<file path="config.mk">
export PLATFORM = ihp-sg13g2
export DESIGN_NAME = uart_msg_tx_flat
export DESIGN_NICKNAME = d
export VERILOG_FILES = /design/src/rtl/uart_msg_tx_if.sv /design/src/rtl/uart_msg_tx.sv /design/src/flat_wrapper.sv
export SDC_FILE = /design/constraint.sdc
export NUM_CORES = 1
export LEC_CHECK = 0
export BUFFER_PORTS_ARGS = -buffer_cell sg13g2_buf_2
export CORE_UTILIZATION = 35
export CTS_CLUSTER_SIZE = 8
export DETAILED_ROUTE_END_ITERATION = 8
export PLACE_DENSITY = 0.51
export SLEW_MARGIN = 10
export SYNTH_ARGS = -nofsm -noshare
export SYNTH_HDL_FRONTEND = slang
export SYNTH_SLANG_ARGS = --single-unit
</file>
<file path="constraint.sdc">
create_clock -name hwclk -period 2.1 [get_ports hwclk]
set_input_delay 0.42 -clock hwclk [delete_from_list [all_inputs] [get_ports hwclk]]
set_output_delay 0.42 -clock hwclk [all_outputs]
set_load 0.02 [all_outputs]
</file>
<file path="src/rtl/uart_msg_tx_if.sv">
// rtl/uart_msg_tx_if.sv - button input and UART line bundle for uart_msg_tx
interface uart_msg_tx_if;
    logic btn;
    logic tx;
    logic busy;
    logic done;

    modport master (output btn, input tx, input busy, input done);
    modport slave  (input btn, output tx, output busy, output done);
endinterface

</file>
<file path="src/rtl/uart_msg_tx.sv">
// rtl/uart_msg_tx.sv - debounced button triggers a fixed multi-byte UART message
module uart_msg_tx #(
    parameter int                   CLKS_PER_BIT = 104,
    parameter int                   MSG_LEN      = 3,
    parameter logic [8*MSG_LEN-1:0] MSG          = "Hi\n",
    parameter int                   PARITY       = 0,
    parameter int                   STOP_BITS    = 1,
    parameter int                   DEBOUNCE     = 120000
) (
    input  logic         hwclk,
    input  logic         rst,
    uart_msg_tx_if.slave bus
);
    localparam int CW = $clog2(CLKS_PER_BIT);
    localparam int DW = $clog2(DEBOUNCE + 1);
    localparam int BW = (MSG_LEN > 1) ? $clog2(MSG_LEN) : 1;

    localparam logic [CW-1:0] BIT_LAST   = CW'(CLKS_PER_BIT - 1);
    localparam logic [DW-1:0] DEB_LAST   = DW'(DEBOUNCE - 1);
    localparam logic [BW-1:0] BYTE_LAST  = BW'(MSG_LEN - 1);
    localparam logic          STOP_LAST  = (STOP_BITS == 2);
    localparam logic          HAS_PARITY = (PARITY != 0);

    typedef enum logic [2:0] {
        S_IDLE,
        S_START,
        S_DATA,
        S_PARITY,
        S_STOP,
        S_DONE
    } state_t;

    state_t          state;
    state_t          state_n;
    logic            btn_s1;
    logic            btn_s2;
    logic            deb_level;
    logic            deb_prev;
    logic [DW-1:0]   deb_cnt;
    logic            trigger;
    logic [CW-1:0]   bit_cnt;
    logic [2:0]      bit_idx;
    logic            stop_idx;
    logic [BW-1:0]   byte_idx;
    logic [7:0]      cur_byte;
    logic            par_bit;
    logic            bit_end;
    logic            last_stop;
    logic            last_byte;
    logic            tx_c;
    logic            busy_c;
    logic            done_c;

    // Synchronise the button, then accept a new level only after a stable run
    always_ff @(posedge hwclk) begin
        if (rst) begin
            btn_s1    <= 1'b0;
            btn_s2    <= 1'b0;
            deb_level <= 1'b0;
            deb_prev  <= 1'b0;
            deb_cnt   <= '0;
        end else begin
            btn_s1   <= bus.btn;
            btn_s2   <= btn_s1;
            deb_prev <= deb_level;
            if (btn_s2 == deb_level) begin
                deb_cnt <= '0;
            end else if (deb_cnt == DEB_LAST) begin
                deb_level <= btn_s2;
                deb_cnt   <= '0;
            end else begin
                deb_cnt <= deb_cnt + 1'b1;
            end
        end
    end

    assign trigger   = deb_level & ~deb_prev;
    assign bit_end   = (bit_cnt == BIT_LAST);
    assign last_stop = (stop_idx == STOP_LAST);
    assign last_byte = (byte_idx == BYTE_LAST);

    // Pick the current message byte; byte 0 is the leftmost character
    always_comb begin
        cur_byte = 8'h00;
        for (int i = 0; i < MSG_LEN; i++) begin
            if (byte_idx == BW'(i)) begin
                cur_byte = MSG[8*(MSG_LEN-1-i) +: 8];
            end
        end
    end

    assign par_bit = (PARITY == 1) ? ~^cur_byte : ^cur_byte;

    // FSM state register
    always_ff @(posedge hwclk) begin
        if (rst) begin
            state <= S_IDLE;
        end else begin
            state <= state_n;
        end
    end

    // Bit timing, data bit, stop bit and byte counters
    always_ff @(posedge hwclk) begin
        if (rst) begin
            bit_cnt  <= '0;
            bit_idx  <= '0;
            stop_idx <= 1'b0;
            byte_idx <= '0;
        end else begin
            if (state == S_IDLE || state == S_DONE || bit_end) begin
                bit_cnt <= '0;
            end else begin
                bit_cnt <= bit_cnt + 1'b1;
            end

            if (state != S_DATA) begin
                bit_idx <= '0;
            end else if (bit_end) begin
                bit_idx <= bit_idx + 3'd1;
            end

            if (state != S_STOP) begin
                stop_idx <= 1'b0;
            end else if (bit_end) begin
                stop_idx <= stop_idx + 1'b1;
            end

            if (state == S_IDLE || state == S_DONE) begin
                byte_idx <= '0;
            end else if (state == S_STOP && bit_end && last_stop && !last_byte) begin
                byte_idx <= byte_idx + 1'b1;
            end
        end
    end

    // Next state and line outputs; done shares its cycle with a possible restart
    always_comb begin
        state_n = state;
        tx_c    = 1'b1;
        busy_c  = 1'b0;
        done_c  = 1'b0;
        case (state)
            S_IDLE: begin
                if (trigger) state_n = S_START;
            end
            S_START: begin
                tx_c   = 1'b0;
                busy_c = 1'b1;
                if (bit_end) state_n = S_DATA;
            end
            S_DATA: begin
                tx_c   = cur_byte[bit_idx];
                busy_c = 1'b1;
                if (bit_end && bit_idx == 3'd7) state_n = HAS_PARITY ? S_PARITY : S_STOP;
            end
            S_PARITY: begin
                tx_c   = par_bit;
                busy_c = 1'b1;
                if (bit_end) state_n = S_STOP;
            end
            S_STOP: begin
                busy_c = 1'b1;
                if (bit_end && last_stop) state_n = last_byte ? S_DONE : S_START;
            end
            S_DONE: begin
                done_c  = 1'b1;
                state_n = trigger ? S_START : S_IDLE;
            end
            default: state_n = S_IDLE;
        endcase
    end

    assign bus.tx   = tx_c;
    assign bus.busy = busy_c;
    assign bus.done = done_c;
endmodule

</file>
<file path="src/flat_wrapper.sv">
// flat-port wrapper written by rule: the top's interface ports become plain ports
module uart_msg_tx_flat 
#(
    parameter int                   CLKS_PER_BIT = 104,
    parameter int                   MSG_LEN      = 3,
    parameter logic [8*MSG_LEN-1:0] MSG          = "    ",
    parameter int                   PARITY       = 0,
    parameter int                   STOP_BITS    = 1,
    parameter int                   DEBOUNCE     = 120000
)
  (hwclk, rst, bus_btn, bus_tx, bus_busy, bus_done);
  uart_msg_tx_if bus_i ();
  input  logic hwclk;
  input  logic rst;
  input wire logic [$bits(bus_i.btn)-1:0] bus_btn;
  output wire logic [$bits(bus_i.tx)-1:0] bus_tx;
  output wire logic [$bits(bus_i.busy)-1:0] bus_busy;
  output wire logic [$bits(bus_i.done)-1:0] bus_done;
  assign bus_i.btn = bus_btn;
  assign bus_tx = bus_i.tx;
  assign bus_busy = bus_i.busy;
  assign bus_done = bus_i.done;
  uart_msg_tx #(.CLKS_PER_BIT(CLKS_PER_BIT), .MSG_LEN(MSG_LEN), .MSG(MSG), .PARITY(PARITY), .STOP_BITS(STOP_BITS), .DEBOUNCE(DEBOUNCE)) u_core (.hwclk(hwclk), .rst(rst), .bus(bus_i));
endmodule
</file>
==> impl_metrics.tcl, run 1 <==
set metrics [dict create \
    grt_pass1_wl_mm 7.711 \
    cp.required_ns 2.21 \
    cts-buffers-inserted 9 \
    drt_first_iter_violations 100 \
    relSlewSlack 0.8477 \
    ant_nets 0 \
    synth_ff_type "dfrbpq_1" \
    min_path_type "register to register" \
    antenna_found_initial 0 \
    ys_top_cells_by_area "dfrbpq_1 54%, nor2_1 7.8%, xor2_1 6.9%" \
    cts.htree.levels 3 \
    fill_cells 599 \
    synth.avg_cell_area_um2 17.20 \
    detail_route.wl_per_cell_um 17.73 \
    powerDensity_nw_per_um2 350.0 \
    dieHeight_um 132.9 \
    synth_top_area_frac 0.5403 \
    hpwl_mm 3.130 \
    status "finished clean" \
    drv_fanout 0 \
    grt_overflow 0 \
    core_um2 9208 \
    yosysUniqueCellTypes 27 \
    endpoint_kind "register" \
    vias_per_cell 5.280 \
    synth_most_common_cell "dfrbpq_1" \
    fin_crit_sh 0.6786 \
    cts_resized 0 \
    clk_pin_slew_ns 0.04 \
    min_from "u_core.btn_s1" \
    drcViolationCount 0 \
    wl_mm 4.362 \
    drive_gt1_frac 0.06504 \
    whs_path_depth 1 \
    synth_largest_area_cell "dfrbpq_1" \
    skew_ns 0.005242 \
    clk_latency_ns 0.23 \
    placed_area_um2 3631 \
    slew_viol_final 0 \
    root_buffer "buf_4" \
    first_pass_iters 4 \
    grt_max_degree 9 \
    cts_tree "built" \
    initial_core_util 0.3643 \
    ios 6 \
    cts_setup_buffers 0 \
    reg2regPathDepth 6 \
    p_leak_nw 343.6 \
    postCtsHoldBufs 0 \
    ir_drop_mv 2.260 \
    reg2reg_from "u_core.deb_cnt[0]" \
    arrival_ns 1.53 \
    num_vias 1299 \
    finalHoldViolCount 0 \
    die_area_um2 17660 \
    yosys-top-cells-count "37 x dfrbpq_1, 36 x nor2_1, 16 x xor2_1" \
    area_growth_pct 12.60 \
    period_needed_ns 1.425 \
    io_buffers 5 \
    die_w_um 132.9 \
    place_congestion 0.4526 \
    worst_pin_slew_ns 0.3818 \
    place_inst 234 \
    tns_ns 0 \
    r2r_slack_ns 0.67 \
    max_cap_violations 0 \
    cts.sinks 37 \
    finalSetupViolCount 0 \
    ys.warnings.count 1 \
    finalCoreUtilization 0.4102 \
    ys_seq_area_frac 0.5403 \
    final_area_um2 3778 \
    nets 248 \
    r2r_end "u_core.deb_cnt[14]" \
    path_class "register to register" \
    syn_inst 195 \
    ys_ff_latch 37 \
    worstPathMaxFanout 8 \
    grt_pass1_vias 1420 \
    clock.fmax_mhz 701.8 \
    cts_buffer_depth 2 \
    nWellTaps 0 \
    grt_setup_unrepaired "no" \
    antenna_cells 0 \
    synth_area_um2 3355 \
    grtUsageTotal 0.03988 \
    min_to "u_core.btn_s2" \
    rows 25 \
    layout.cells.non_filler 246 \
    worstSetupStartpointType "register" \
]
how the worst max path moves through the flow:
stage	start	end	slack [ns]
after detailed placement	u_core.deb_cnt[0]	u_core.deb_cnt[14]	0.64
after CTS	u_core.deb_cnt[0]	u_core.deb_cnt[14]	0.63
after floorplan	u_core.deb_cnt[0]	u_core.deb_cnt[16]	0.96
final	u_core.deb_cnt[0]	u_core.deb_cnt[14]	0.67
after global routing	u_core.deb_cnt[0]	u_core.deb_cnt[13]	0.48
after global placement	u_core.deb_cnt[0]	u_core.deb_cnt[14]	0.72
report_power, final:
part / switching [mW] / internal [mW] / total (mW)
clock: 0.165 / 0.161 / 0.327
combinational: 0.0238 / 0.0109 / 0.0347
sequential: 0.00344 / 0.958 / 0.961
stage by stage:
stage | power, mW | hold WS, ns | worst slack (ns)
after floorplan | 0.9985 | 0.2464 | 0.9625
after global routing | 1.377 | 0.2758 | 0.4848
after detailed placement | 1.006 | 0.2558 | 0.6401
final | 1.322 | 0.2641 | 0.6750
after CTS | 1.337 | 0.2667 | 0.6317
after global placement | 1.006 | 0.2480 | 0.7247
sequential cells by signal, summed over array words and instances, names as in the netlist:
register,cells
u_core.btn_s1,1
u_core.btn_s2,1
u_core.deb_prev,1
u_core.bit_cnt,7
u_core.deb_level,1
u_core.stop_idx,1
u_core.bit_idx,3
u_core.state,3
u_core.byte_idx,2
u_core.deb_cnt,17
area by class of cell:
class                   instances  area (um2)  area share
repair buffers                  8       67.13     0.01777
tie cells                      37       268.5     0.07109
multi-input cells             142        1428      0.3780
clock inverters                 3       16.33    0.004323
clock buffers                   9       130.6     0.03458
flip-flops and latches         37        1813      0.4798
inverters                      10       54.43     0.01441
layout by cell type, fill, tap and decap left out:
cell | Yosys | layout
a21oi_1 | 7 | 7
a221oi_1 | 1 | 1
a22oi_1 | 2 | 2
and3_1 | 1 | 1
and4_1 | 2 | 2
buf_1 | 4 | 3
buf_2 | 0 | 5
buf_4 | 0 | 9
dfrbpq_1 | 37 | 37
inv_1 | 10 | 13
mux2_1 | 2 | 2
nand2_1 | 15 | 15
nand2b_1 | 5 | 5
nand2b_2 | 1 | 1
nand3_1 | 10 | 10
nand3b_1 | 1 | 1
nand4_1 | 6 | 6
nor2_1 | 36 | 36
nor2b_1 | 5 | 5
nor3_1 | 8 | 8
nor4_1 | 4 | 4
nor4_2 | 1 | 1
o21ai_1 | 6 | 6
or2_1 | 1 | 1
or3_1 | 1 | 1
tiehi | 1 | 37
xnor2_1 | 11 | 11
xor2_1 | 16 | 16
logic make-up after synthesis:
family | count (synthesis) | share of synthesized area
and+or+nand+nor | 97 | 0.2520
DFF | 37 | 0.5403
xor gates and xnor gates | 27 | 0.1168
AOI/OAI and AO/OA | 16 | 0.04595
buffers and inverters | 15 | 0.03191
muxes | 2 | 0.01082
other | 1 | 0.002163
worst max-delay path: stages (launching register included):
cell	delay [ns]
dfrbpq_1	0.22
nand4_1	0.29
nor3_1	0.22
nand3_1	0.19
nand2b_2	0.12
buf_1	0.19
nor2_1	0.07
layer usage:
| layer | vias up | wire length, um | GRT usage | part of all wire |
|---|---|---|---|---|
| Metal3 | 2 | 2045 | 0.06598 | 0.47 |
| Metal1 | 742 | - | - | - |
| Metal4 | 0 | 14 | 0 | 0.0032 |
| Metal5 | - | 0 | 0 | 0 |
| Metal2 | 555 | 2302 | 0.09717 | 0.53 |
Note: power is estimated with default switching activity, not from simulation.
==> inputs of run 2 (changes only) <==
--- a/config.mk
+++ b/config.mk
@@ -9,7 +9,7 @@
 export CORE_UTILIZATION = 35
 export CTS_CLUSTER_SIZE = 8
 export DETAILED_ROUTE_END_ITERATION = 8
-export PLACE_DENSITY = 0.51
+export PLACE_DENSITY = 0.53
 export SLEW_MARGIN = 10
 export SYNTH_ARGS = -nofsm -noshare
 export SYNTH_HDL_FRONTEND = slang
==> constraint.sdc (replaced) <==
create_clock -name hwclk -period 1.2 [get_ports hwclk]
set_input_delay 0.24 -clock hwclk [delete_from_list [all_inputs] [get_ports hwclk]]
set_output_delay 0.24 -clock hwclk [all_outputs]
set_load 0.02 [all_outputs]
==> impl_metrics.tcl, run 2 (same netlist as run 1, synthesis figures left out) <==
set metrics [dict create \
    worstSetupStartpointType "register" \
    mostFrequentLayoutCell "tiehi" \
    num_vias 1420 \
    largest_register_ffs 17 \
    cts-buffers-inserted 9 \
    finalSetupViolCount 0 \
    r2r_end "u_core.deb_cnt[15]" \
    arrival_ns 0.89 \
    final_cell_mix "37 x tiehi, 35 x nor2_1, 33 x dfrbpq_1, 22 x buf_1, 16 x xor2_1" \
    die_w_um 132.9 \
    slew_viol_final 0 \
    period_needed_ns 1.128 \
    wl_mm 4.542 \
    initial_core_util 0.3643 \
    dp_slack_ns 0.02524 \
    relSlewSlack 0.9294 \
    reg2reg_from "u_core.deb_cnt[8]" \
    status "finished clean" \
    worstPathMaxFanout 5 \
    hold-worst-slack_ns 0.1638 \
    antenna_cells 0 \
    die_area_um2 17660 \
    clk_latency_ns 0.22 \
    max_cap_violations 0 \
    dieHeight_um 132.9 \
    grt_pass1_wl_mm 7.898 \
    drv_fanout 0 \
    rows 25 \
    min_path_type "input port to register" \
    slowest_delay_ns 0.21 \
    endpoint_kind "output pin" \
    reg2regPathDepth 6 \
    clock.fmax_mhz 886.1 \
    area_growth_pct 18.50 \
    grt_overflow 0 \
    skew_ns 0.004886 \
    first_pass_iters 4 \
    crit_family "flip-flops" \
    finalHoldViolCount 0 \
    root_buffer "buf_4" \
    postCtsHoldBufs 0 \
    ios 6 \
    grt_max_degree 9 \
    crit_slowest_cell "dfrbpq_2" \
    ir_drop_mv 3.960 \
    drive_gt1_frac 0.09328 \
    ant_nets 0 \
    worst-path-buf-inv 1 \
    whs_path_depth 2 \
    tns_ns 0 \
    cts.htree.levels 3 \
    largestRegisters "u_core.deb_cnt: 17 flops, u_core.bit_cnt: 7 flops" \
    p_leak_nw 336.0 \
    vias_per_cell 5.299 \
    hpwl_mm 3.322 \
    detail_route.wl_per_cell_um 16.95 \
    path_class "register to output pin" \
    drcViolationCount 0 \
    min_from "bus_btn" \
    worst_pin_slew_ns 0.1769 \
    drt_first_iter_violations 109 \
    grt_pass1_vias 1489 \
    path_cells "nand3b_1 > a221oi_1 > nand2b_1 > buf_2" \
    grtUsageTotal 0.04023 \
    fill_cells 577 \
    cp.required_ns 0.96 \
    r2r_slack_ns 0.10 \
    regArea_um2 1820 \
    nets 270 \
    antenna_found_initial 0 \
    cts_tree "built" \
    nWellTaps 0 \
    clk_pin_slew_ns 0.04 \
    largest_register "u_core.deb_cnt" \
    cts.sinks 37 \
    place_congestion 0.4588 \
    cts_buffer_depth 2 \
    multiInputGateArea_um2 1439 \
    cp.depth 4 \
    powerDensity_nw_per_um2 583.1 \
    io_buffers 5 \
    min_to "u_core.btn_s1" \
    core_um2 9208 \
    fin_crit_sh 0.9404 \
    fin_ws_ns 0.07151 \
]
[run 2: cell types whose count changed in the layout (fill, tap and decap cells not counted), sizes merged]
cell and delta:
buf +22
[run 2: per-stage QoR]
stage | total power [mW] | cell area (um2) | util | cells
6_report | 2.318 | 3975 | 0.4317 | 268
5_1_grt | 2.402 | 3975 | 0.4317 | 268
4_1_cts | 2.347 | 3905 | 0.4240 | 261
3_5_place_dp | 1.765 | 3758 | 0.4081 | 249
3_3_place_gp | 1.765 | 3758 | 0.4081 | 249
2_1_floorplan | 1.747 | 3616 | - | 231
[run 2: worst max-delay path by stage]
stage,start,endpoint
floorplan,u_core.deb_cnt[0],u_core.deb_cnt[16]
global placement,u_core.deb_cnt[9],u_core.deb_cnt[16]
detailed placement,u_core.deb_cnt[2],u_core.deb_cnt[16]
CTS,u_core.deb_cnt[2],u_core.deb_cnt[16]
global route,u_core.deb_cnt[2],u_core.deb_cnt[14]
finish,u_core.bit_idx[0],bus_tx
[run 2: routing by layer]
| layer | track usage | part of all wire | wire length (um) | up-vias |
|---|---|---|---|---|
| Metal2 | 0.09931 | 0.52 | 2383 | 597 |
| Metal3 | 0.06558 | 0.45 | 2035 | 31 |
| Metal1 | - | - | - | 792 |
| Metal4 | 0 | 0.027 | 123 | 0 |
| Metal5 | 0 | 0 | 0 | - |
[run 2: layout make-up]
class / instances / area share
multi-input cells: 142 / 0.3619
flip-flops and latches: 37 / 0.4578
clock inverters: 3 / 0.004108
clock buffers: 9 / 0.03286
tie cells: 37 / 0.06755
repair buffers: 30 / 0.06207
inverters: 10 / 0.01369
[run 2: timing repair]
action | 4_1_cts | 5_1_grt
endpoints found under the setup margin | 0 | 23
setup buffers | 0 | 7
gates resized for setup | 0 | 7
[run 2: power by group]
group / total (mW) / switching, mW / internal (mW)
clock network: 0.571 / 0.288 / 0.282
logic: 0.0643 / 0.0427 / 0.0216
registers: 1.68 / 0.00567 / 1.68
==> inputs of run 3 (changes only) <==
==> constraint.sdc (replaced) <==
create_clock -name hwclk -period 0.9 [get_ports hwclk]
set_input_delay 0.18 -clock hwclk [delete_from_list [all_inputs] [get_ports hwclk]]
set_output_delay 0.18 -clock hwclk [all_outputs]
set_load 0.02 [all_outputs]
==> impl_metrics.tcl, run 3 (same netlist as run 1, synthesis figures left out) <==
set metrics [dict create \
    status "complete, but fails checks" \
    violations "negative setup slack" \
    clk_pin_slew_ns 0.04 \
    worstPathMaxFanout 5 \
    wl_mm 4.996 \
    fin_ws_ns -0.1498 \
    cts_tree "built" \
    core_um2 9208 \
    grt_pass1_wl_mm 8.661 \
    wl_metal2_mm 2.747 \
    grt_overflow 0 \
    drcViolationCount 0 \
    initial_core_util 0.3643 \
    first_pass_iters 4 \
    antenna_found_initial 0 \
    drt_first_iter_violations 88 \
    cts.sinks 37 \
    die_w_um 132.9 \
    ios 6 \
    grt_setup_unrepaired "yes" \
    relSlewSlack 0.9263 \
    path_class "register to output pin" \
    slowest_delay_ns 0.22 \
    layout.cells.non_filler 316 \
    finalSetupViolCount 28 \
    path_cells "buf_8 > inv_1 > a221oi_1 > nand2b_1 > buf_2" \
    ant_nets 0 \
    place_inst 291 \
    clk_latency_ns 0.23 \
    cts-buffers-inserted 9 \
    rows 25 \
    worst_pin_slew_ns 0.1848 \
    regArea_um2 1836 \
    fin_crit_sh 1.166 \
    die_area_um2 17660 \
    cts.htree.levels 3 \
    cts_buffer_depth 2 \
    clock.fmax_mhz 952.6 \
    powerDensity_nw_per_um2 694.8 \
    nWellTaps 0 \
    io_buffers 5 \
    area_growth_pct 36.13 \
    period_needed_ns 1.050 \
    skew_ns 0.007201 \
    multiInputGateArea_um2 1546 \
    place_congestion 0.4608 \
    worstSetupStartpointType "register" \
    largestRegisters "u_core.deb_cnt: 17 flops, u_core.bit_cnt: 7 flops" \
    finalPower_mw 3.173 \
    max_cap_violations 0 \
    mostFrequentLayoutCell "buf_1" \
    postCtsHoldBufs 0 \
    largest_register "u_core.deb_cnt" \
    drive_gt1_frac 0.2310 \
    arrival_ns 0.87 \
    nets 314 \
    detail_route.wl_per_cell_um 15.81 \
    antenna_cells 0 \
    grt_max_degree 9 \
    grt_pass1_vias 1632 \
    grtUsageTotal 0.04368 \
    p_leak_nw 303.3 \
    dieHeight_um 132.9 \
    min_path_type "input port to register" \
    finalHoldViolCount 0 \
    largest_register_ffs 17 \
    cp.required_ns 0.72 \
    num_vias 1496 \
    whs_path_depth 2 \
    fill_cells 569 \
    drv_fanout 0 \
    endpoint_kind "output pin" \
    reg2regPathDepth 4 \
    wl_metal4_um 64 \
    crit_slowest_cell "dfrbpq_2" \
    root_buffer "buf_4" \
    ir_drop_mv 7.187 \
    dp_slack_ns -0.1349 \
    vias_per_cell 4.734 \
    wl_metal3_mm 2.184 \
    hpwl_mm 3.636 \
    final_cell_mix "58 x buf_1, 37 x tiehi, 24 x dfrbpq_1, 20 x nor2_1" \
    slew_viol_final 0 \
]
run 3: changes by cell type in the layout (fill, tap and decap cells not counted), sizes merged:
cell / previous run / this run
buf: 39 / 87
run 3: layout make-up:
cell class	count	share of cell area
multi-input cells	142	0.3385
flip-flops and latches	37	0.4021
repair buffers	74	0.1458
clock buffers	13	0.03496
inverters	10	0.01629
clock inverters	3	0.003576
tie cells	37	0.05880
run 3: path summary, 6_finish.rpt:
kind / start / to / slack, ns
worst max-delay path: u_core.state[1] / bus_tx / -0.15
worst min-delay path: bus_btn / u_core.btn_s1 / 0.10
worst max register to register: u_core.bit_cnt[2] / u_core.state[1] / -0.12
worst min register to register: u_core.btn_s1 / u_core.btn_s2 / 0.26
run 3: report_power, final:
group / switching, mW / total [mW] / internal, mW
combinational: 0.0693 / 0.117 / 0.0475
clock: 0.386 / 0.812 / 0.426
sequential: 0.00550 / 2.24 / 2.24
total: 0.461 / 3.17 / 2.71
run 3: through the flow:
step | hold WS [ns] | setup TNS (ns) | cell area (um2) | util
after floorplan | 0.2464 | -2.526 | 3687 | -
after global placement | 0.2490 | -1.348 | 4148 | 0.4504
after detailed placement | 0.2511 | -1.829 | 4148 | 0.4504
after CTS | 0.09020 | -2.817 | 4445 | 0.4828
after global routing | 0.07158 | -5.709 | 4567 | 0.4960
final | 0.1001 | -2.370 | 4567 | 0.4960
run 3: per-layer routing:
layer   up-vias  part of all wire  global-route usage
Metal1      883                 -                   -
Metal2      605              0.55              0.1073
Metal3        8              0.44             0.07162
Metal4        0             0.013                   0
Metal5        -                 0                   0
run 3: critical path, delay by kind of cell, from the launching register on:
family                 cells  cell delay, ns
AOI/OAI and AO/OA          1            0.09
and+or+nand+nor            1            0.10
buffers and inverters      3            0.24
DFF                        1            0.22
run 3: timing repair:
item | CTS | global route
setup buffers | 5 | 6
endpoints found under the setup margin | 29 | 36
cloned | 0 | 0
pin swaps | 11 | 6
resized for setup | 21 | 20
